<file path="src/rtl/smart_lock_pkg.sv">
// Shared types and sizing helpers for the multi-digit PIN lock controller.
package smart_lock_pkg;

    typedef enum logic [2:0] {
        ST_ENTRY,
        ST_CHECK,
        ST_OPEN,
        ST_CHG_NEW,
        ST_CHG_CONF,
        ST_LOCKOUT
    } state_t;

    localparam int unsigned DEF_DIGIT_W    = 4;
    localparam int unsigned DEF_NUM_DIGITS = 4;
    localparam int unsigned PIN_W          = DEF_DIGIT_W * DEF_NUM_DIGITS;
    localparam logic [PIN_W-1:0] DEF_PIN   = 16'h1234;

    // Bits needed to hold values 0..n (at least one bit).
    function automatic int unsigned cnt_w(input int unsigned n);
        return (n < 1) ? 1 : $clog2(n + 1);
    endfunction

    function automatic int unsigned max_u(input int unsigned a, input int unsigned b);
        return (a > b) ? a : b;
    endfunction

endpackage

</file>
<file path="src/rtl/lock_timer.sv">
// Loadable down-counter; expired_c pulses on the last counted cycle after a load.
module lock_timer #(
    parameter int unsigned W = 20
) (
    input  logic         clk,
    input  logic         rst,
    input  logic         load,
    input  logic [W-1:0] value,
    output logic         expired_c
);

    logic [W-1:0] count;
    logic         running;

    always_ff @(posedge clk or posedge rst) begin
        if (rst) begin
            count   <= '0;
            running <= 1'b0;
        end else if (load) begin
            count   <= value;
            running <= 1'b1;
        end else if (running) begin
            if (count == '0) begin
                running <= 1'b0;
            end else begin
                count <= count - W'(1);
            end
        end
    end

    assign expired_c = running && (count == '0);

endmodule

</file>
<file path="src/rtl/smart_lock_ctrl.sv">
// Multi-digit PIN lock: entry check, timed unlock, PIN change with confirmation,
// timed lockout after repeated failures and a sticky alarm on repeated lockouts.
module smart_lock_ctrl
    import smart_lock_pkg::*;
#(
    parameter int unsigned DIGIT_W        = DEF_DIGIT_W,
    parameter int unsigned NUM_DIGITS     = DEF_NUM_DIGITS,
    parameter int unsigned MAX_TRIES      = 3,
    parameter int unsigned LOCKOUT_CYCLES = 1000000,
    parameter int unsigned UNLOCK_CYCLES  = 500000,
    parameter int unsigned ALARM_LOCKOUTS = 2,
    parameter logic [DIGIT_W*NUM_DIGITS-1:0] DEFAULT_PIN = DEF_PIN
) (
    input  logic                              clk,
    input  logic                              rst,
    input  logic [DIGIT_W-1:0]                digit_in,
    input  logic                              digit_vld,
    input  logic                              enter,
    input  logic                              clear,
    input  logic                              chg_req,
    output logic                              unlocked,
    output logic                              chg_mode,
    output logic                              lockout,
    output logic                              alarm,
    output logic                              chg_done,
    output logic                              chg_err,
    output logic [$clog2(MAX_TRIES+1)-1:0]    fail_cnt,
    output logic [$clog2(NUM_DIGITS+1)-1:0]   entry_cnt
);

    localparam int unsigned PW = DIGIT_W * NUM_DIGITS;
    localparam int unsigned FW = $clog2(MAX_TRIES + 1);
    localparam int unsigned CW = $clog2(NUM_DIGITS + 1);
    localparam int unsigned SW = cnt_w(ALARM_LOCKOUTS);
    localparam int unsigned TW = cnt_w(max_u(LOCKOUT_CYCLES, UNLOCK_CYCLES));

    state_t          state, state_n;
    logic [PW-1:0]   pin_q, buf_q, cand_q;
    logic [SW-1:0]   streak;
    logic            match_q;
    logic            full_c, tmr_exp_c;
    logic            buf_clr, buf_shift, chk_latch, cand_ld, pin_st;
    logic            fail_inc, fail_clr, streak_inc, streak_clr;
    logic            tmr_load;
    logic [TW-1:0]   tmr_val;
    logic            unlocked_n, chg_mode_n, lockout_n, chg_done_n, chg_err_n;

    assign full_c = (entry_cnt == CW'(NUM_DIGITS));

    lock_timer #(.W(TW)) u_timer (
        .clk       (clk),
        .rst       (rst),
        .load      (tmr_load),
        .value     (tmr_val),
        .expired_c (tmr_exp_c)
    );

    always_ff @(posedge clk or posedge rst) begin
        if (rst) state <= ST_ENTRY;
        else     state <= state_n;
    end

    // Next state and datapath controls; clear > enter > digit inside the buffer states.
    always_comb begin
        state_n    = state;
        buf_clr    = 1'b0;
        buf_shift  = 1'b0;
        chk_latch  = 1'b0;
        cand_ld    = 1'b0;
        pin_st     = 1'b0;
        fail_inc   = 1'b0;
        fail_clr   = 1'b0;
        streak_inc = 1'b0;
        streak_clr = 1'b0;
        tmr_load   = 1'b0;
        tmr_val    = '0;
        chg_done_n = 1'b0;
        chg_err_n  = 1'b0;
        unique case (state)
            ST_ENTRY: begin
                if (clear) begin
                    buf_clr = 1'b1;
                end else if (enter) begin
                    buf_clr   = 1'b1;
                    chk_latch = 1'b1;
                    state_n   = ST_CHECK;
                end else if (digit_vld && !full_c) begin
                    buf_shift = 1'b1;
                end
            end
            ST_CHECK: begin
                tmr_load = 1'b1;
                if (match_q) begin
                    fail_clr   = 1'b1;
                    streak_clr = 1'b1;
                    tmr_val    = TW'(UNLOCK_CYCLES - 1);
                    state_n    = ST_OPEN;
                end else if (fail_cnt == FW'(MAX_TRIES - 1)) begin
                    fail_inc   = 1'b1;
                    streak_inc = 1'b1;
                    tmr_val    = TW'(LOCKOUT_CYCLES - 1);
                    state_n    = ST_LOCKOUT;
                end else begin
                    fail_inc = 1'b1;
                    state_n  = ST_ENTRY;
                end
            end
            ST_OPEN: begin
                if (enter)          state_n = ST_ENTRY;
                else if (chg_req)   state_n = ST_CHG_NEW;
                else if (tmr_exp_c) state_n = ST_ENTRY;
            end
            ST_CHG_NEW: begin
                if (clear) begin
                    buf_clr = 1'b1;
                    state_n = ST_ENTRY;
                end else if (enter) begin
                    buf_clr = 1'b1;
                    cand_ld = full_c;
                    state_n = full_c ? ST_CHG_CONF : ST_ENTRY;
                end else if (digit_vld && !full_c) begin
                    buf_shift = 1'b1;
                end
            end
            ST_CHG_CONF: begin
                if (clear) begin
                    buf_clr = 1'b1;
                    state_n = ST_ENTRY;
                end else if (enter) begin
                    buf_clr = 1'b1;
                    state_n = ST_ENTRY;
                    if (full_c && (buf_q == cand_q)) begin
                        pin_st     = 1'b1;
                        chg_done_n = 1'b1;
                    end else begin
                        chg_err_n = 1'b1;
                    end
                end else if (digit_vld && !full_c) begin
                    buf_shift = 1'b1;
                end
            end
            ST_LOCKOUT: begin
                if (tmr_exp_c) begin
                    fail_clr = 1'b1;
                    state_n  = ST_ENTRY;
                end
            end
            default: state_n = ST_ENTRY;
        endcase
        unlocked_n = (state_n == ST_OPEN);
        chg_mode_n = (state_n == ST_CHG_NEW) || (state_n == ST_CHG_CONF);
        lockout_n  = (state_n == ST_LOCKOUT);
    end

    always_ff @(posedge clk or posedge rst) begin
        if (rst) begin
            pin_q     <= DEFAULT_PIN;
            buf_q     <= '0;
            cand_q    <= '0;
            entry_cnt <= '0;
            match_q   <= 1'b0;
            fail_cnt  <= '0;
            streak    <= '0;
            alarm     <= 1'b0;
            unlocked  <= 1'b0;
            chg_mode  <= 1'b0;
            lockout   <= 1'b0;
            chg_done  <= 1'b0;
            chg_err   <= 1'b0;
        end else begin
            unlocked <= unlocked_n;
            chg_mode <= chg_mode_n;
            lockout  <= lockout_n;
            chg_done <= chg_done_n;
            chg_err  <= chg_err_n;
            if (buf_clr) begin
                buf_q     <= '0;
                entry_cnt <= '0;
            end else if (buf_shift) begin
                buf_q     <= (buf_q << DIGIT_W) | PW'(digit_in);
                entry_cnt <= entry_cnt + CW'(1);
            end
            // Compare is captured at enter because the buffer is cleared on the same edge.
            if (chk_latch) match_q <= full_c && (buf_q == pin_q);
            if (cand_ld)   cand_q  <= buf_q;
            if (pin_st)    pin_q   <= cand_q;
            if (fail_clr)      fail_cnt <= '0;
            else if (fail_inc) fail_cnt <= fail_cnt + FW'(1);
            if (streak_clr) begin
                streak <= '0;
            end else if (streak_inc && (streak != SW'(ALARM_LOCKOUTS))) begin
                streak <= streak + SW'(1);
            end
            if (streak_inc && (streak >= SW'(ALARM_LOCKOUTS - 1))) alarm <= 1'b1;
        end
    end

endmodule

</file>
<file path="config.mk">
export PLATFORM = asap7
export DESIGN_NAME = smart_lock_ctrl
export DESIGN_NICKNAME = d
export VERILOG_FILES = /design/src/rtl/smart_lock_pkg.sv /design/src/rtl/lock_timer.sv /design/src/rtl/smart_lock_ctrl.sv
export SDC_FILE = /design/constraint.sdc
export NUM_CORES = 1
export LEC_CHECK = 0
export BUFFER_PORTS_ARGS = -buffer_cell BUFx2_ASAP7_75t_R
export CORE_ASPECT_RATIO = 0.8
export CORE_MARGIN = 1.5
export CORE_UTILIZATION = 45
export CORNER = BC
export CTS_BUF_LIST = BUFx8_ASAP7_75t_R
export DETAILED_ROUTE_END_ITERATION = 7
export PLACE_DENSITY = 0.61
export SKIP_LAST_GASP = 1
export SLEW_MARGIN = 25
export SYNTH_ARGS = -nofsm -noshare
export SYNTH_HDL_FRONTEND = slang
export SYNTH_SLANG_ARGS = --single-unit
</file>
<file path="constraint.sdc">
# times in ps, capacitances in fF
create_clock -name clk -period 395 [get_ports clk]
set_clock_uncertainty 10 [all_clocks]
set_input_delay 19.75 -clock clk [delete_from_list [all_inputs] [get_ports clk]]
set_output_delay 19.75 -clock clk [all_outputs]
set_load 5 [all_outputs]
</file>
<file path="asap7_excerpts/config.mk">
# From asap7/config.mk (excerpt)
# The design's config.mk overrides what is set with ?=.
export DONT_USE_CELLS          = *x1p*_ASAP7* *xp*_ASAP7*
export DONT_USE_CELLS          += SDF* ICG*
export PLACE_DENSITY ?= 0.60
export MIN_ROUTING_LAYER       ?= M2
export MIN_CLK_ROUTING_LAYER   ?= M4
export MAX_ROUTING_LAYER       ?= M7
</file>
<file path="asap7_excerpts/tech.lef">
# From asap7/lef/asap7_tech_1x_201209.lef (excerpt)
LAYER M1
  TYPE ROUTING ;
  DIRECTION VERTICAL ;
  PITCH 0.036 ;
  WIDTH 0.018 ;
END M1
LAYER M2
  TYPE ROUTING ;
  DIRECTION HORIZONTAL ;
  WIDTH 0.018 ;
  PITCH 0.045 0.036 ;
END M2
LAYER M3
  TYPE ROUTING ;
  DIRECTION VERTICAL ;
  PITCH 0.036 ;
  WIDTH 0.018 ;
END M3
LAYER M4
  TYPE ROUTING ;
  DIRECTION HORIZONTAL ;
  PITCH 0.048 ;
  WIDTH 0.024 ;
END M4
LAYER M5
  TYPE ROUTING ;
  DIRECTION VERTICAL ;
  PITCH 0.048 ;
  WIDTH 0.024 ;
END M5
LAYER M6
  TYPE ROUTING ;
  DIRECTION HORIZONTAL ;
  PITCH 0.064 ;
  WIDTH 0.032 ;
END M6
LAYER M7
  TYPE ROUTING ;
  DIRECTION VERTICAL ;
  PITCH 0.064 ;
  WIDTH 0.032 ;
  TYPE ROUTING ;
  DIRECTION VERTICAL ;
END M7
# From asap7/lef/asap7sc7p5t_28_R_1x_220121a.lef (excerpt)
SITE asap7sc7p5t
  CLASS CORE ;
  SIZE 0.054 BY 0.270 ;
END asap7sc7p5t
</file>
<file path="asap7_excerpts/setRC.tcl">
# From asap7/setRC.tcl (excerpt)
# Resistance in kohm and capacitance in fF, per um of wire. Final timing uses extracted values instead.
set_layer_rc -layer M2 -resistance 4.62311E-02 -capacitance 1.84542E-01
set_layer_rc -layer M3 -resistance 3.63251E-02 -capacitance 1.53955E-01
set_layer_rc -layer M4 -resistance 2.03083E-02 -capacitance 1.89434E-01
set_layer_rc -layer M5 -resistance 1.93005E-02 -capacitance 1.71593E-01
set_layer_rc -layer M6 -resistance 1.18619E-02 -capacitance 1.76146E-01
set_layer_rc -layer M7 -resistance 1.25311E-02 -capacitance 1.47030E-01
set_wire_rc -signal -resistance 3.23151E-02 -capacitance 1.73323E-01
set_wire_rc -clock -resistance 5.13971E-02 -capacitance 1.44549E-01
</file>
<file path="asap7_excerpts/cells.lib">
/* An excerpt, not the whole library; the values are those that the flow read. Cells: for some kinds
   of gate, the type with the most instances after synthesis of the first run. It also covers part
   of the worst setup path after synthesis of the first run. Some of that path's arcs have their
   delay table, with only the index points near the path's slews and loads. Of an arc's conditions,
   only those that set its delay on the path are kept. Further tables are examples, with their first
   few index points only. Units and nominal conditions, the same in each file, are given once.
   Everything else is left out. */
/* asap7/lib/NLDM/asap7sc7p5t_INVBUF_RVT_FF_nldm_220122.lib.gz */
library (asap7sc7p5t_INVBUF_RVT_FF_nldm_211120) {
  delay_model : table_lookup;
  capacitive_load_unit (1,ff);
  leakage_power_unit : "1pW";
  time_unit : "1ps";
  voltage_unit : "1V";
  input_threshold_pct_fall : 50;
  input_threshold_pct_rise : 50;
  nom_temperature : 0;
  nom_voltage : 0.77;
  output_threshold_pct_fall : 50;
  output_threshold_pct_rise : 50;
  slew_lower_threshold_pct_fall : 10;
  slew_lower_threshold_pct_rise : 10;
  slew_upper_threshold_pct_fall : 90;
  slew_upper_threshold_pct_rise : 90;
  operating_conditions (PVT_0P77V_0C) {
    process : 1;
    temperature : 0;
    voltage : 0.77;
  }
  lu_table_template (delay_template_7x7_x1) {
    variable_1 : input_net_transition;
    variable_2 : total_output_net_capacitance;
  }
  cell (BUFx2_ASAP7_75t_R) {
    area : 0.0729;
    pin (Y) {
      direction : output;
      function : "A";
      max_capacitance : 92.16;
      timing () {
        related_pin : "A";
        timing_sense : positive_unate;
        timing_type : combinational;
        cell_fall (delay_template_7x7_x1) {
          index_1 ("20, 40, 80");
          index_2 ("5.76, 11.52, 23.04");
          values ( \
            "24.1683, 31.066, 44.5322", \
            "29.1814, 36.1697, 49.6531", \
            "36.0939, 43.2757, 56.7233" \
          );
        }
      }
    }
    pin (A) {
      direction : input;
      capacitance : 0.577042;
      rise_capacitance : 0.577042;
      fall_capacitance : 0.576706;
    }
  }
  cell (INVx1_ASAP7_75t_R) {
    area : 0.04374;
    leakage_power () {
      value : 32.6162;
    }
    pin (Y) {
      direction : output;
      function : "!A";
      max_capacitance : 46.08;
      timing () {
        related_pin : "A";
        timing_sense : negative_unate;
        timing_type : combinational;
        cell_fall (delay_template_7x7_x1) {
          index_1 ("20, 40, 80");
          index_2 ("5.76, 11.52");
          values ( \
            "21.2492, 34.4354", \
            "27.2499, 40.9069", \
            "35.6269, 53.035" \
          );
        }
      }
    }
    pin (A) {
      direction : input;
      capacitance : 0.683716;
      rise_capacitance : 0.683678;
      fall_capacitance : 0.683716;
    }
  }
}
/* asap7/lib/NLDM/asap7sc7p5t_OA_RVT_FF_nldm_211120.lib.gz */
library (asap7sc7p5t_OA_RVT_FF_nldm_211120) {
  lu_table_template (delay_template_7x7_x1) {
    variable_1 : input_net_transition;
    variable_2 : total_output_net_capacitance;
  }
  power_lut_template (power_template_7x7_x1) {
    variable_1 : input_transition_time;
    variable_2 : total_output_net_capacitance;
  }
  cell (OA21x2_ASAP7_75t_R) {
    area : 0.10206;
    leakage_power () {
      value : 118.393;
    }
    pin (Y) {
      direction : output;
      function : "(A1 * B) + (A2 * B)";
      max_capacitance : 92.16;
      timing () {
        related_pin : "B";
        timing_sense : positive_unate;
        timing_type : combinational;
        when : "(A1 * !A2)";
        cell_rise (delay_template_7x7_x1) {
          index_1 ("10, 20, 40");
          index_2 ("1.44, 2.88, 5.76");
          values ( \
            "17.1387, 19.688, 24.067", \
            "18.9316, 21.4773, 25.8598", \
            "21.713, 24.3251, 28.7729" \
          );
        }
      }
      internal_power () {
        related_pin : "B";
        when : "(!A1 * A2)";
        rise_power (power_template_7x7_x1) {
          index_1 ("5, 10");
          index_2 ("1.44, 2.88, 5.76");
          values ( \
            "0.2211, 0.231332, 0.242734", \
            "0.215092, 0.224645, 0.236653" \
          );
        }
      }
    }
    pin (A1) {
      direction : input;
      capacitance : 0.618357;
      rise_capacitance : 0.61012;
      fall_capacitance : 0.618357;
    }
    pin (A2) {
      direction : input;
      capacitance : 0.64849;
      rise_capacitance : 0.64849;
      fall_capacitance : 0.648421;
    }
    pin (B) {
      direction : input;
      capacitance : 0.636321;
      rise_capacitance : 0.636321;
      fall_capacitance : 0.629252;
    }
  }
}
/* asap7/lib/NLDM/asap7sc7p5t_SIMPLE_RVT_FF_nldm_211120.lib.gz */
library (asap7sc7p5t_SIMPLE_RVT_FF_nldm_250407) {
  lu_table_template (delay_template_7x7) {
    variable_1 : input_net_transition;
    variable_2 : total_output_net_capacitance;
  }
  cell (NAND2x1_ASAP7_75t_R) {
    area : 0.08748;
    pin (Y) {
      direction : output;
      function : "(!A) + (!B)";
      max_capacitance : 46.08;
      timing () {
        related_pin : "B";
        timing_sense : negative_unate;
        timing_type : combinational;
        cell_rise (delay_template_7x7) {
          index_1 ("20, 40");
          index_2 ("0.72, 1.44");
          values ( \
            "10.0462, 12.84", \
            "13.3297, 16.99" \
          );
        }
      }
    }
    pin (A) {
      direction : input;
      capacitance : 1.07898;
      rise_capacitance : 1.07898;
      fall_capacitance : 1.04531;
    }
    pin (B) {
      direction : input;
      capacitance : 1.08055;
      rise_capacitance : 1.07894;
      fall_capacitance : 1.08055;
    }
  }
  cell (OR5x1_ASAP7_75t_R) {
    area : 0.11664;
    pin (Y) {
      direction : output;
      function : "(A) + (B) + (C) + (D) + (E)";
      max_capacitance : 46.08;
      timing () {
        related_pin : "D";
        timing_sense : positive_unate;
        timing_type : combinational;
        cell_fall (delay_template_7x7) {
          index_1 ("10, 20, 40, 80");
          index_2 ("1.44, 2.88, 5.76, 11.52");
          values ( \
            "35.1254, 40.2692, 48.7728, 63.4906", \
            "36.7786, 41.9195, 50.4247, 65.15", \
            "39.5975, 44.7668, 53.2798, 68.0244", \
            "43.5131, 48.8743, 57.6098, 72.5667" \
          );
        }
      }
    }
    pin (A) {
      direction : input;
      capacitance : 0.56734;
      rise_capacitance : 0.56734;
      fall_capacitance : 0.565436;
    }
    pin (B) {
      direction : input;
      capacitance : 0.522478;
      rise_capacitance : 0.511084;
      fall_capacitance : 0.522478;
    }
    pin (C) {
      direction : input;
      capacitance : 0.520474;
      rise_capacitance : 0.508527;
      fall_capacitance : 0.520474;
    }
    pin (D) {
      direction : input;
      capacitance : 0.52088;
      rise_capacitance : 0.508005;
      fall_capacitance : 0.52088;
    }
    pin (E) {
      direction : input;
      capacitance : 0.561649;
      rise_capacitance : 0.547954;
      fall_capacitance : 0.561649;
    }
  }
}
/* asap7/lib/NLDM/asap7sc7p5t_SEQ_RVT_FF_nldm_220123.lib */
library (asap7sc7p5t_SEQ_RVT_FF_nldm_220123) {
  lu_table_template (delay_template_7x7) {
    variable_1 : input_net_transition;
    variable_2 : total_output_net_capacitance;
  }
  power_lut_template (passive_power_template_7x1) {
    variable_1 : input_transition_time;
  }
  cell (DFFASRHQNx1_ASAP7_75t_R) {
    area : 0.37908;
    leakage_power () {
      value : 190.671;
    }
    pin (QN) {
      direction : output;
      function : "IQN";
      max_capacitance : 46.08;
      timing () {
        related_pin : "CLK";
        timing_sense : non_unate;
        timing_type : rising_edge;
        cell_rise (delay_template_7x7) {
          index_1 ("5, 10");
          index_2 ("2.88, 5.76");
          values ( \
            "46.3054, 55.9834", \
            "47.8334, 57.5094" \
          );
        }
      }
    }
    pin (CLK) {
      direction : input;
      capacitance : 0.503152;
      rise_capacitance : 0.503152;
      fall_capacitance : 0.502958;
      internal_power () {
        when : "(!D * !RESETN * !SETN * !QN)";
        rise_power (passive_power_template_7x1) {
          index_1 ("5, 10");
          values ( \
            "0.3345, 0.32966" \
          );
        }
      }
    }
    pin (D) {
      direction : input;
      capacitance : 0.623429;
      rise_capacitance : 0.623429;
      fall_capacitance : 0.620511;
    }
    pin (RESETN) {
      direction : input;
      capacitance : 0.802909;
      rise_capacitance : 0.802909;
      fall_capacitance : 0.800303;
    }
    pin (SETN) {
      direction : input;
      capacitance : 1.16446;
      rise_capacitance : 1.16211;
      fall_capacitance : 1.16446;
    }
    ff (IQN,IQNN) {
      clear : "!SETN";
      clocked_on : "CLK";
      next_state : "!D";
      preset : "!RESETN";
    }
  }
}
</file>
## Cells and area after synthesis of the first run, for the excerpt's cell types

Instances and area:

| cell type | number | area (µm²) |
|---|---|---|
| DFFASRHQNx1 | 86 | 32.601 |
| INVx1 | 51 | 2.231 |
| OA21x2 | 40 | 4.082 |
| NAND2x1 | 38 | 3.324 |
| BUFx2 | 15 | 1.094 |
| OR5x1 | 2 | 0.233 |
| types not in the excerpt (32) | 232 | 26.288 |
| all cells | 464 | 69.853 |

## Slew, load and delay along the worst setup path after synthesis of the first run

Ideal clock, no wire load.

| start of the path | value |
|---|---|
| path type | flip-flop to flip-flop |
| launch clock arrival | 0.0 ps |

Arc by arc:

| cell type | timing arc | transitions | input transition (ps) | fanout | load (fF) | arc delay (ps) | arrival at the output (ps) |
|---|---|---|---|---|---|---|---|
| DFFASRHQNx1 | CLK -> QN | rise -> rise | 0.0 | 4 | 3.03 | 45.3 | 45.3 |
| INVx1 | A -> Y | rise -> fall | 28.3 | 3 | 6.22 | 24.8 | 70.1 |
| OR3x1 | B -> Y | fall -> fall | 35.0 | 5 | 3.73 | 34.3 | 104.4 |
| OR5x1 | D -> Y | fall -> fall | 23.4 | 6 | 3.58 | 44.5 | 148.8 |
| BUFx2 | A -> Y | fall -> fall | 26.3 | 10 | 6.92 | 27.1 | 176.0 |
| NAND2x1 | B -> Y | fall -> rise | 20.4 | 1 | 0.64 | 9.8 | 185.7 |
| OA21x2 | B -> Y | rise -> rise | 14.2 | 1 | 0.62 | 16.4 | 202.2 |

| at the end point | value |
|---|---|
| data arrival time | 202.2 ps |
| required time | 370.3 ps |
| slack | 168.1 ps |

==> run summary, run 1 <==
Antenna cells -> 0
Die area -> 239.4 µm²
Pwr dens -> 15,000 mW/mm²
Register clock-pin slew on the reported worst setup and hold paths -> 12 ps
Adder-cell share of the synthesized area -> 0%
Pwr Total -> 1178 µW
Routed M2 length -> 651 µm
Hold Vio Cnt, Final -> 0
Core area -> 149.9 µm²
Min-delay worst type -> input pin to flop
Top cell type's share of synthesized area -> 46.67%
Post-synth top cells -> DFFASRHQNx1, INVx1, OA21x2
Worst Setup Start Kind -> flop
Worst-skew pair later-pin latency -> 42 ps
Tmin final -> 270.6 ps
Nets -> 579
Vias in the first global route -> 4,230
TritonCTS clock tree -> built
Xor/xnor cell area share of the yosys netlist -> 7.118%
Global route overflow -> 0
Via count -> 4,806
Slew headroom -> 46.40%
Worst hold slack -> 4.723 ps
Complex-gate fraction of the synthesized area -> 20.10%
Final setup fails -> 0
IO Count -> 21
Root buffer cell -> BUFx8
Simple-gate share of the synthesized area -> 19.64%
DR pass1 iterations -> 3
CP max FO -> 24
Drt total wl -> 1412 µm
Post-CTS resize count -> 0
Top_reg_cell synth -> DFFASRHQNx1
Layout overhead on the synthesized area -> 12.46%
Final period utilization -> 68.50%
Port buffer count -> 20
First-pass GRT wire length -> 2252 µm
Highest ir drop seen on vdd -> 5.088 mV
Seq cells post-synth -> 86
Cells after synthesis -> 464
CTS max path bufs -> 2
Leakage -> 0.04173 µW
Crit path DAT -> 288 ps
DR iter-0 viols -> 114
Total number of H-tree levels -> 3
Largest area contributor in the synthesized netlist -> DFFASRHQNx1
Status -> finished clean
Final Max Tran Viols -> 0
M4 WL -> 139 µm
Main combinational cell family by area after synthesis -> compound AO/OA/AOI/OAI gates
Placed cells -> 626
Crit Path Class -> flop to flop
Synth cell types -> 38
Req. time, crit path -> 413 ps
Die width -> 16.93 µm
Syn Std Cell Area -> 69.85 µm²
Sequential fraction of the synthesis area -> 46.67%
Worst slew pin tran -> 171.5 ps
Setup crit end kind -> flop
Row cnt -> 40
GP Congestion -> 0.5409
Count leader, synth -> DFFASRHQNx1
Final antenna-violating net count -> 0
Die height -> 14.14 µm
Wire length per cell -> 2.159 µm
Tot GR Track Use -> 7.438%
Share of cells above drive strength 1 -> 31.01%
Synth async-reset ratio -> 100.0%
Synthesized area per cell -> 0.1505 µm²
CTS Buf Count -> 9
DRC -> 0
M3 wire length -> 607 µm
Clock net sink count -> 86
Largest cells by area after synthesis -> DFFASRHQNx1, XNOR2x2, OA21x2
Starting density of the core -> 46.61%
RSZ-0062 raised after global routing -> false
Layout Cells excl Fill -> 654
Vias/cell -> 7.349
F_max -> 3696 MHz
Post-route setup TNS -> 0 ps
Max Cap Viol -> 0
Dpl hpwl -> 981.2 µm
Synth Warn # -> 1
Pin count of the biggest net entering global routing -> 48
==> cell type report <==
class	count	area [µm²]
clock buffers	11	1.925
tie cells	86	3.762
fillers	788	71.33
well taps	80	2.333
inverters	53	2.406
clock inverters	5	0.2916
repair buffers	34	2.508
multi-input cells	299	32.73
flip-flops and latches	86	32.60
==> critical path: stages, from the launching register on <==
cell and delay (ps):
DFFASRHQNx1 51, INVx1 14, OR3x1 36, OR5x1 93, AND2x2 37, AOI21x1 9
==> power by group <==
part           internal (µW)  leakage, µW  total [µW]  switching [µW]
Combinational            238       0.0299         464             225
Clock                    130      0.00184         246             117
Sequential               370      0.00994         468            97.9
==> what timing repair did <==
| item | 4_1_cts | 5_1_grt |
|---|---|---|
| hold buffers | 12 | 0 |
| setup buffers | 0 | 0 |
| endpoints found under the hold margin | 9 | 0 |
==> logic make-up after synthesis <==
group / count (synthesis)
AOI/OAI and AO/OA: 127
xor gates and xnor gates: 31
buffers and inverters: 78
DFF: 86
other: 1
and+or+nand+nor: 141
==> stage by stage <==
stage	area, µm²	setup WS, ps	utilization (%)
after floorplan	73.57	135.2	-
after global placement	75.47	129.2	50.35
after global routing	78.56	116.8	52.41
final	78.56	124.4	52.41
after detailed placement	75.47	128.4	50.35
after CTS	78.56	125.8	52.41
==> routing by layer <==
metal | GRT usage [%] | share of wire (%)
M7 | 0 | 0
M6 | 0 | 0
M5 | 1.255 | 0.99
M4 | 2.809 | 9.8
M3 | 12.59 | 43
M2 | 20.15 | 46
==> cells in the final DEF (no fill, tap or decap), types with 3 or more instances in the layout <==
master       synthesis  routed
AND4x2               6       6
INVx2                0       4
INVx1               51      51
OAI21x1              5       5
OA21x2              40      40
AO22x1               4       4
OR4x1                9       9
TIEHIx1              1      86
AND3x1              18      18
BUFx8                0      11
NAND2x1             38      38
AND4x1              14      14
XNOR2x2             28      28
AND2x2              17      17
NOR2x1              12      12
BUFx2               15      32
AND5x1               3       3
OR3x1               11      11
XOR2x2               3       3
AOI21x1             34      34
DFFASRHQNx1         86      86
OA211x2             22      22
AO21x1              15      15
==> path summary, 6_finish.rpt <==
| path | startpoint | to | slack, ps | cells after the start |
|---|---|---|---|---|
| worst max register to register | entry_cnt[0] | cand_q[0] | 124 | 5 |
| min in group asynchronous | rst | u_timer.count[18] | 5 | 2 |
| worst min-delay path | enter | state[2] | 5 | 4 |
| max in group asynchronous | rst | buf_q[2] | 284 | 3 |
| worst min register to register | cand_q[2] | pin_q[2] | 31 | 1 |
| worst max-delay path | entry_cnt[0] | cand_q[0] | 124 | 5 |
==> sequential cells by signal, summed over array words and instances (netlist names), 2 cells and up <==
name / flops
cand_q: 16
pin_q: 16
entry_cnt: 3
state: 3
u_timer.count: 20
fail_cnt: 2
streak: 2
buf_q: 16
No activity file was read; power rests on OpenSTA's default activity.
==> run 2: changes to the inputs <==
--- a/config.mk
+++ b/config.mk
@@ -12,7 +12,7 @@
 export CORNER = BC
 export CTS_BUF_LIST = BUFx8_ASAP7_75t_R
 export DETAILED_ROUTE_END_ITERATION = 7
-export PLACE_DENSITY = 0.61
+export PLACE_DENSITY = 0.64
 export SKIP_LAST_GASP = 1
 export SLEW_MARGIN = 25
 export SYNTH_ARGS = -nofsm -noshare
==> constraint.sdc (replaced) <==
# times in ps, capacitances in fF
create_clock -name clk -period 234 [get_ports clk]
set_clock_uncertainty 10 [all_clocks]
set_input_delay 11.7 -clock clk [delete_from_list [all_inputs] [get_ports clk]]
set_output_delay 11.7 -clock clk [all_outputs]
set_load 5 [all_outputs]
==> run summary, run 2 (synthesis results as in run 1) <==
Final Max Tran Viols -> 0 (unchanged)
Drt total wl -> 1420 µm (+0.57%)
DRC -> 0 (unchanged)
IO Count -> 21 (unchanged)
DR iter-0 viols -> 120 (+5.3%)
Wire length per cell -> 2.003 µm (-7.2%)
Hold Vio Cnt, Final -> 0 (unchanged)
Pwr Total -> 2084 µW (+77%)
Vias in the first global route -> 4,303 (+1.7%)
Setup ws final -> 4.822 ps (-119.6 ps)
Row cnt -> 40 (unchanged)
Die area -> 239.4 µm² (unchanged)
CP delay by family, top -> simple AND/OR/NAND/NOR gates
Register area -> 32.60 µm² (unchanged)
Final setup fails -> 0 (unchanged)
Share of cells above drive strength 1 -> 36.88% (+5.9 points)
Critical path's slowest cell -> DFFASRHQNx1
M4 WL -> 157 µm (+13%)
Worst Setup Start Kind -> flop
Multi-input gate area -> 32.73 µm² (unchanged)
Crit path buf inv count -> 0 (-1)
Max FFs per register -> 20 (unchanged)
Vias/cell -> 7.039 (-4.2%)
Core area -> 149.9 µm² (unchanged)
Max Cap Viol -> 0 (unchanged)
Pwr dens -> 25,000 mW/mm² (+67%)
DR pass1 iterations -> 4 (+1)
Highest ir drop seen on vdd -> 9.359 mV (+84%)
CTS max path bufs -> 2 (unchanged)
CP Cell Sequence -> AND5x2 > AND4x2 > AOI21x1 > AND3x1 > XNOR2x2 > OA21x2
Nets -> 634 (+9.5%)
Die height -> 14.14 µm (unchanged)
# fillers -> 785 (-0.38%)
TritonCTS clock tree -> built
Layout overhead on the synthesized area -> 19.33%
Dpl hpwl -> 1040 µm (+6.0%)
Leakage -> 0.04769 µW (+14%)
Via count -> 4,991 (+3.8%)
CP peak stage delay -> 55 ps (-39 ps)
GP Congestion -> 0.5469 (+1.1%)
Tmin final -> 229.2 ps (-41.41 ps)
CTS Buf Count -> 9 (unchanged)
Most frequent cells in the layout -> DFFASRHQNx1, TIEHIx1, INVx1
Antenna cells -> 0 (unchanged)
End point of the critical path -> u_timer.count[8]
Crit path depth -> 6 (+1)
First-pass GRT wire length -> 2245 µm (-0.31%)
Routed M2 length -> 638 µm (-2.0%)
Req. time, crit path -> 252 ps (-161 ps)
Final antenna-violating net count -> 0 (unchanged)
Port buffer count -> 20 (unchanged)
R2R Path End -> u_timer.count[8]
Crit path DAT -> 247 ps (-41 ps)
Final period utilization -> 97.94% (+29 points)
Starting density of the core -> 46.61% (unchanged)
Post-layout util -> 55.61% (+3.2 points)
M3 wire length -> 606 µm (-0.16%)
Total number of H-tree levels -> 3 (unchanged)
Setup bufs post-CTS -> 0 (unchanged)
R2r setup slk -> 5 ps (-120 ps)
Slew headroom -> 62.09% (+16 points)
Setup crit end kind -> flop
Layout Cells excl Fill -> 709 (+8.4%)
FF-to-FF path depth -> 6 (+1)
Die width -> 16.93 µm (unchanged)
Register clock-pin slew on the reported worst setup and hold paths -> 14 ps (about the same)
CP max FO -> 11 (-54%)
Clock net sink count -> 86 (unchanged)
R2r startpoint -> u_timer.count[3]
Global route overflow -> 0 (unchanged)
Worst slew pin tran -> 121.3 ps (-50.22 ps)
Status -> finished clean
Pin count of the biggest net entering global routing -> 34 (-29%)
Root buffer cell -> BUFx8
Post-route setup TNS -> 0 ps (unchanged)
F_max -> 4363 MHz (+18%)
DP Worst Slack -> 7.194 ps (-121.2 ps)
Worst setup startpoint -> u_timer.count[3]
Worst-skew pair later-pin latency -> 42 ps (about the same)
Crit Path Class -> flop to flop
Placed cells -> 676 (+8.0%)
RSZ-0062 raised after global routing -> false
Tot GR Track Use -> 7.441% (about the same)
Min-delay worst type -> input pin to flop
Largest Register -> u_timer.count
-- run 2: cell count changes in the layout (fill, tap and decap cells not counted), sizes merged --
cell	change
BUF	+54
INV	+1
-- run 2: tightest hold or removal path: stages --
cell and delay (ps):
BUFx2 10, BUFx2 12, BUFx2 12, OA211x2 21
-- run 2: report_power, final --
group,internal [µW],switching [µW],total (µW)
Combinational,491,462,953
Sequential,624,108,733
Clock,201,197,398
Total,1320,767,2080
-- run 2: cell type report --
| type | instances | share of cell area (%) |
|---|---|---|
| timing repair buffer | 89 | 8.903 |
| multi-input combinational | 299 | 39.27 |
| inverter | 53 | 2.886 |
| clock buffer | 10 | 2.099 |
| tie | 86 | 4.513 |
| tap | 80 | 2.799 |
| sequential | 86 | 39.11 |
| clock inverter | 6 | 0.4198 |
-- run 2: routing by layer --
| metal | vias up | part of all wire, % | GRT usage (%) |
|---|---|---|---|
| M1 | 1822 | - | - |
| M2 | 2822 | 45 | 20.67 |
| M3 | 320 | 43 | 12.42 |
| M4 | 25 | 11 | 2.645 |
| M5 | 2 | 1.1 | 1.083 |
| M6 | 0 | 0 | 0 |
| M7 | - | 0 | 0 |
-- run 2: how the worst min path moves through the flow --
stage                 from       end  slack (ps)  cells past startpoint
2_1_floorplan      chg_req  chg_mode           8                      2
6_report       digit_in[3]  buf_q[3]           2                      4
4_1_cts        digit_in[0]  buf_q[0]           1                      4
5_1_grt        digit_in[1]  buf_q[1]         0.5                      4
3_5_place_dp   digit_in[2]  buf_q[2]          24                      2
3_3_place_gp   digit_in[0]  buf_q[0]          24                      2
-- run 2: per-stage QoR --
step	area (µm²)	hold WS [ps]
finish	83.35	1.730
global route	83.35	0.5041
CTS	83.35	1.231
detailed placement	80.02	23.65
global placement	80.02	23.53
floorplan	73.59	7.521
-- run 2: repair_timing --
| item | 4_1_cts | 5_1_grt |
|---|---|---|
| endpoints found under the hold margin | 33 | 0 |
| hold buffers | 17 | 0 |
| setup endpoints to repair | 0 | 0 |
| gates resized for setup | 0 | 0 |
==> run 3: changes to the inputs <==
--- a/config.mk
+++ b/config.mk
@@ -6,7 +6,6 @@
 export NUM_CORES = 1
 export LEC_CHECK = 0
 export BUFFER_PORTS_ARGS = -buffer_cell BUFx2_ASAP7_75t_R
-export CORE_ASPECT_RATIO = 0.8
 export CORE_MARGIN = 1.5
 export CORE_UTILIZATION = 45
 export CORNER = BC
==> run summary, run 3 (synthesis results as in run 1) <==
M3 wire length -> 726 µm (+20%)
Sw Share -> 36.24% (-0.59 points)
Routed M2 length -> 522 µm (-18%)
Layout overhead on the synthesized area -> 20.23%
First-pass GRT wire length -> 2187 µm (-2.6%)
Layout Cells excl Fill -> 720 (+1.6%)
M4 WL -> 79 µm (-50%)
GP Congestion -> 0.5443 (-0.48%)
Vias in the first global route -> 4,457 (+3.6%)
Post-route setup TNS -> 0 ps (unchanged)
CP max FO -> 10 (-1)
Crit Path Class -> flop to flop
Dpl hpwl -> 1005 µm (-3.4%)
Tot GR Track Use -> 6.986% (-0.45 points)
DR pass1 iterations -> 3 (-1)
Total number of H-tree levels -> 3 (unchanged)
Global route overflow -> 0 (unchanged)
Wire length per cell -> 1.883 µm (-6.0%)
Die width -> 15.46 µm (-8.7%)
Final setup fails -> 0 (unchanged)
Row cnt -> 45 (+13%)
Setup crit end kind -> flop
Worst Setup Start Kind -> flop
Clock share of power -> 19.9% (+0.8 points)
TritonCTS clock tree -> built
Register clock-pin slew on the reported worst setup and hold paths -> 14 ps (about the same)
Drt total wl -> 1356 µm (-4.5%)
Clock net sink count -> 86 (unchanged)
Non-Filler Cell Area, Final -> 83.98 µm² (+0.75%)
Setup bufs post-CTS -> 0 (unchanged)
Crit path buf inv count -> 0 (unchanged)
Share of cells above drive strength 1 -> 36.98% (+0.10 points)
RSZ-0062 raised after global routing -> false
Antenna cells -> 0 (unchanged)
Root buffer cell -> BUFx8
Req. time, crit path -> 252 ps (about the same)
Die area -> 239.0 µm² (-0.19%)
Leakage -> 0.04812 µW (+0.90%)
Largest Register -> u_timer.count
Max FFs per register -> 20 (unchanged)
CTS Buf Count -> 9 (unchanged)
Tmin final -> 228.3 ps (-0.8421 ps)
Gate power share -> 45.4% (-0.3 points)
Vias/cell -> 6.783 (-3.6%)
Die height -> 15.46 µm (+9.3%)
DP Area -> 80.51 µm² (+0.62%)
CP peak stage delay -> 46 ps (-9 ps)
Min-delay worst type -> input pin to flop
Sw Pwr -> 761.6 µW (-0.76%)
Final period utilization -> 97.58% (-0.36 points)
Hold Vio Cnt, Final -> 0 (unchanged)
Seq pwr share -> 34.7% (-0.4 points)
DRC -> 0 (unchanged)
Core area -> 150.9 µm² (+0.68%)
Final Max Tran Viols -> 0 (unchanged)
DR iter-0 viols -> 85 (-29%)
CP Cell Sequence -> AND5x2 > AND4x2 > AOI21x1 > AND3x1 > XNOR2x2 > OA21x2
Starting density of the core -> 46.29% (-0.32 points)
Max Cap Viol -> 0 (unchanged)
Port buffer count -> 20 (unchanged)
Worst hold slack -> 1.776 ps (+0.04555 ps)
Critical path's slowest cell -> DFFASRHQNx1
Final antenna-violating net count -> 0 (unchanged)
Most frequent cells in the layout -> DFFASRHQNx1, TIEHIx1, INVx1
CP delay by family, top -> simple AND/OR/NAND/NOR gates
Worst-skew pair later-pin latency -> 43 ps (about the same)
Worst slew pin tran -> 105.2 ps (-16.14 ps)
Pin count of the biggest net entering global routing -> 31 (-8.8%)
Status -> finished clean
P_int -> 1340 µW (+1.8%)
Via count -> 4,884 (-2.1%)
Highest ir drop seen on vdd -> 6.733 mV (-28%)
Placed cells -> 687 (+1.6%)
F_max -> 4380 MHz (+0.37%)
Nets -> 635 (+0.16%)
Max layer used -> M5
CTS max path bufs -> 2 (unchanged)
Pwr dens -> 25,030 mW/mm² (+0.10%)
IO Count -> 21 (unchanged)
Crit path DAT -> 246 ps (about the same)
Slew headroom -> 67.14% (+5.0 points)
[run 3: routing by layer]
layer  vias up  GRT usage (%)
M1        1824              -
M2        2837          15.04
M3         199          15.31
M4          24          1.445
M5           0          1.933
M6           0              0
M7           -              0
[run 3: power by group through the flow]
stage	sequential, µW	clock [µW]	combinational, µW
CTS	731	424	955
finish	729	418	955
global placement	739	0	940
detailed placement	742	0	946
global route	739	442	995
floorplan	753	0	737
[run 3: final cells by class]
| class | instances | area (µm²) |
|---|---|---|
| multi-input combinational | 299 | 32.73 |
| timing repair buffer | 90 | 7.625 |
| clock inverter | 5 | 0.3062 |
| tie | 86 | 3.762 |
| tap | 90 | 2.624 |
| sequential | 86 | 32.60 |
| inverter | 53 | 2.406 |
| fill | 802 | 66.92 |
| clock buffer | 11 | 1.925 |
[run 3: repair_timing]
| item | CTS | global route |
|---|---|---|
| hold buffers | 17 | 0 |
| setup endpoints to repair | 0 | 0 |
| gates resized for setup | 0 | 0 |
| endpoints found under the hold margin | 36 | 0 |
[run 3: path summary, 6_finish.rpt]
| check | startpoint | to | slack (ps) | cells past startpoint |
|---|---|---|---|---|
| worst max-delay path | u_timer.count[5] | u_timer.count[8] | 6 | 6 |
| worst min-delay path | digit_vld | entry_cnt[1] | 2 | 4 |
| worst min register to register | cand_q[3] | pin_q[3] | 33 | 1 |
| worst max register to register | u_timer.count[5] | u_timer.count[8] | 6 | 6 |
| max in group asynchronous | rst | streak[0] | 141 | 5 |
| min in group asynchronous | rst | pin_q[13] | 6 | 4 |
[run 3: through the flow]
| stage | power (µW) | worst slack [ps] | util, % |
|---|---|---|---|
| floorplan | 1490 | 7.146 | - |
| global placement | 1678 | 11.96 | 53.35 |
| detailed placement | 1688 | 9.496 | 53.35 |
| CTS | 2110 | 6.873 | 55.65 |
| global route | 2175 | 0.3751 | 55.65 |
| finish | 2102 | 5.664 | 55.65 |
[run 3: worst min-delay path: stages]
cell	delay, ps
BUFx2	11
NAND3x1	7
OR3x1	24
AND3x1	13
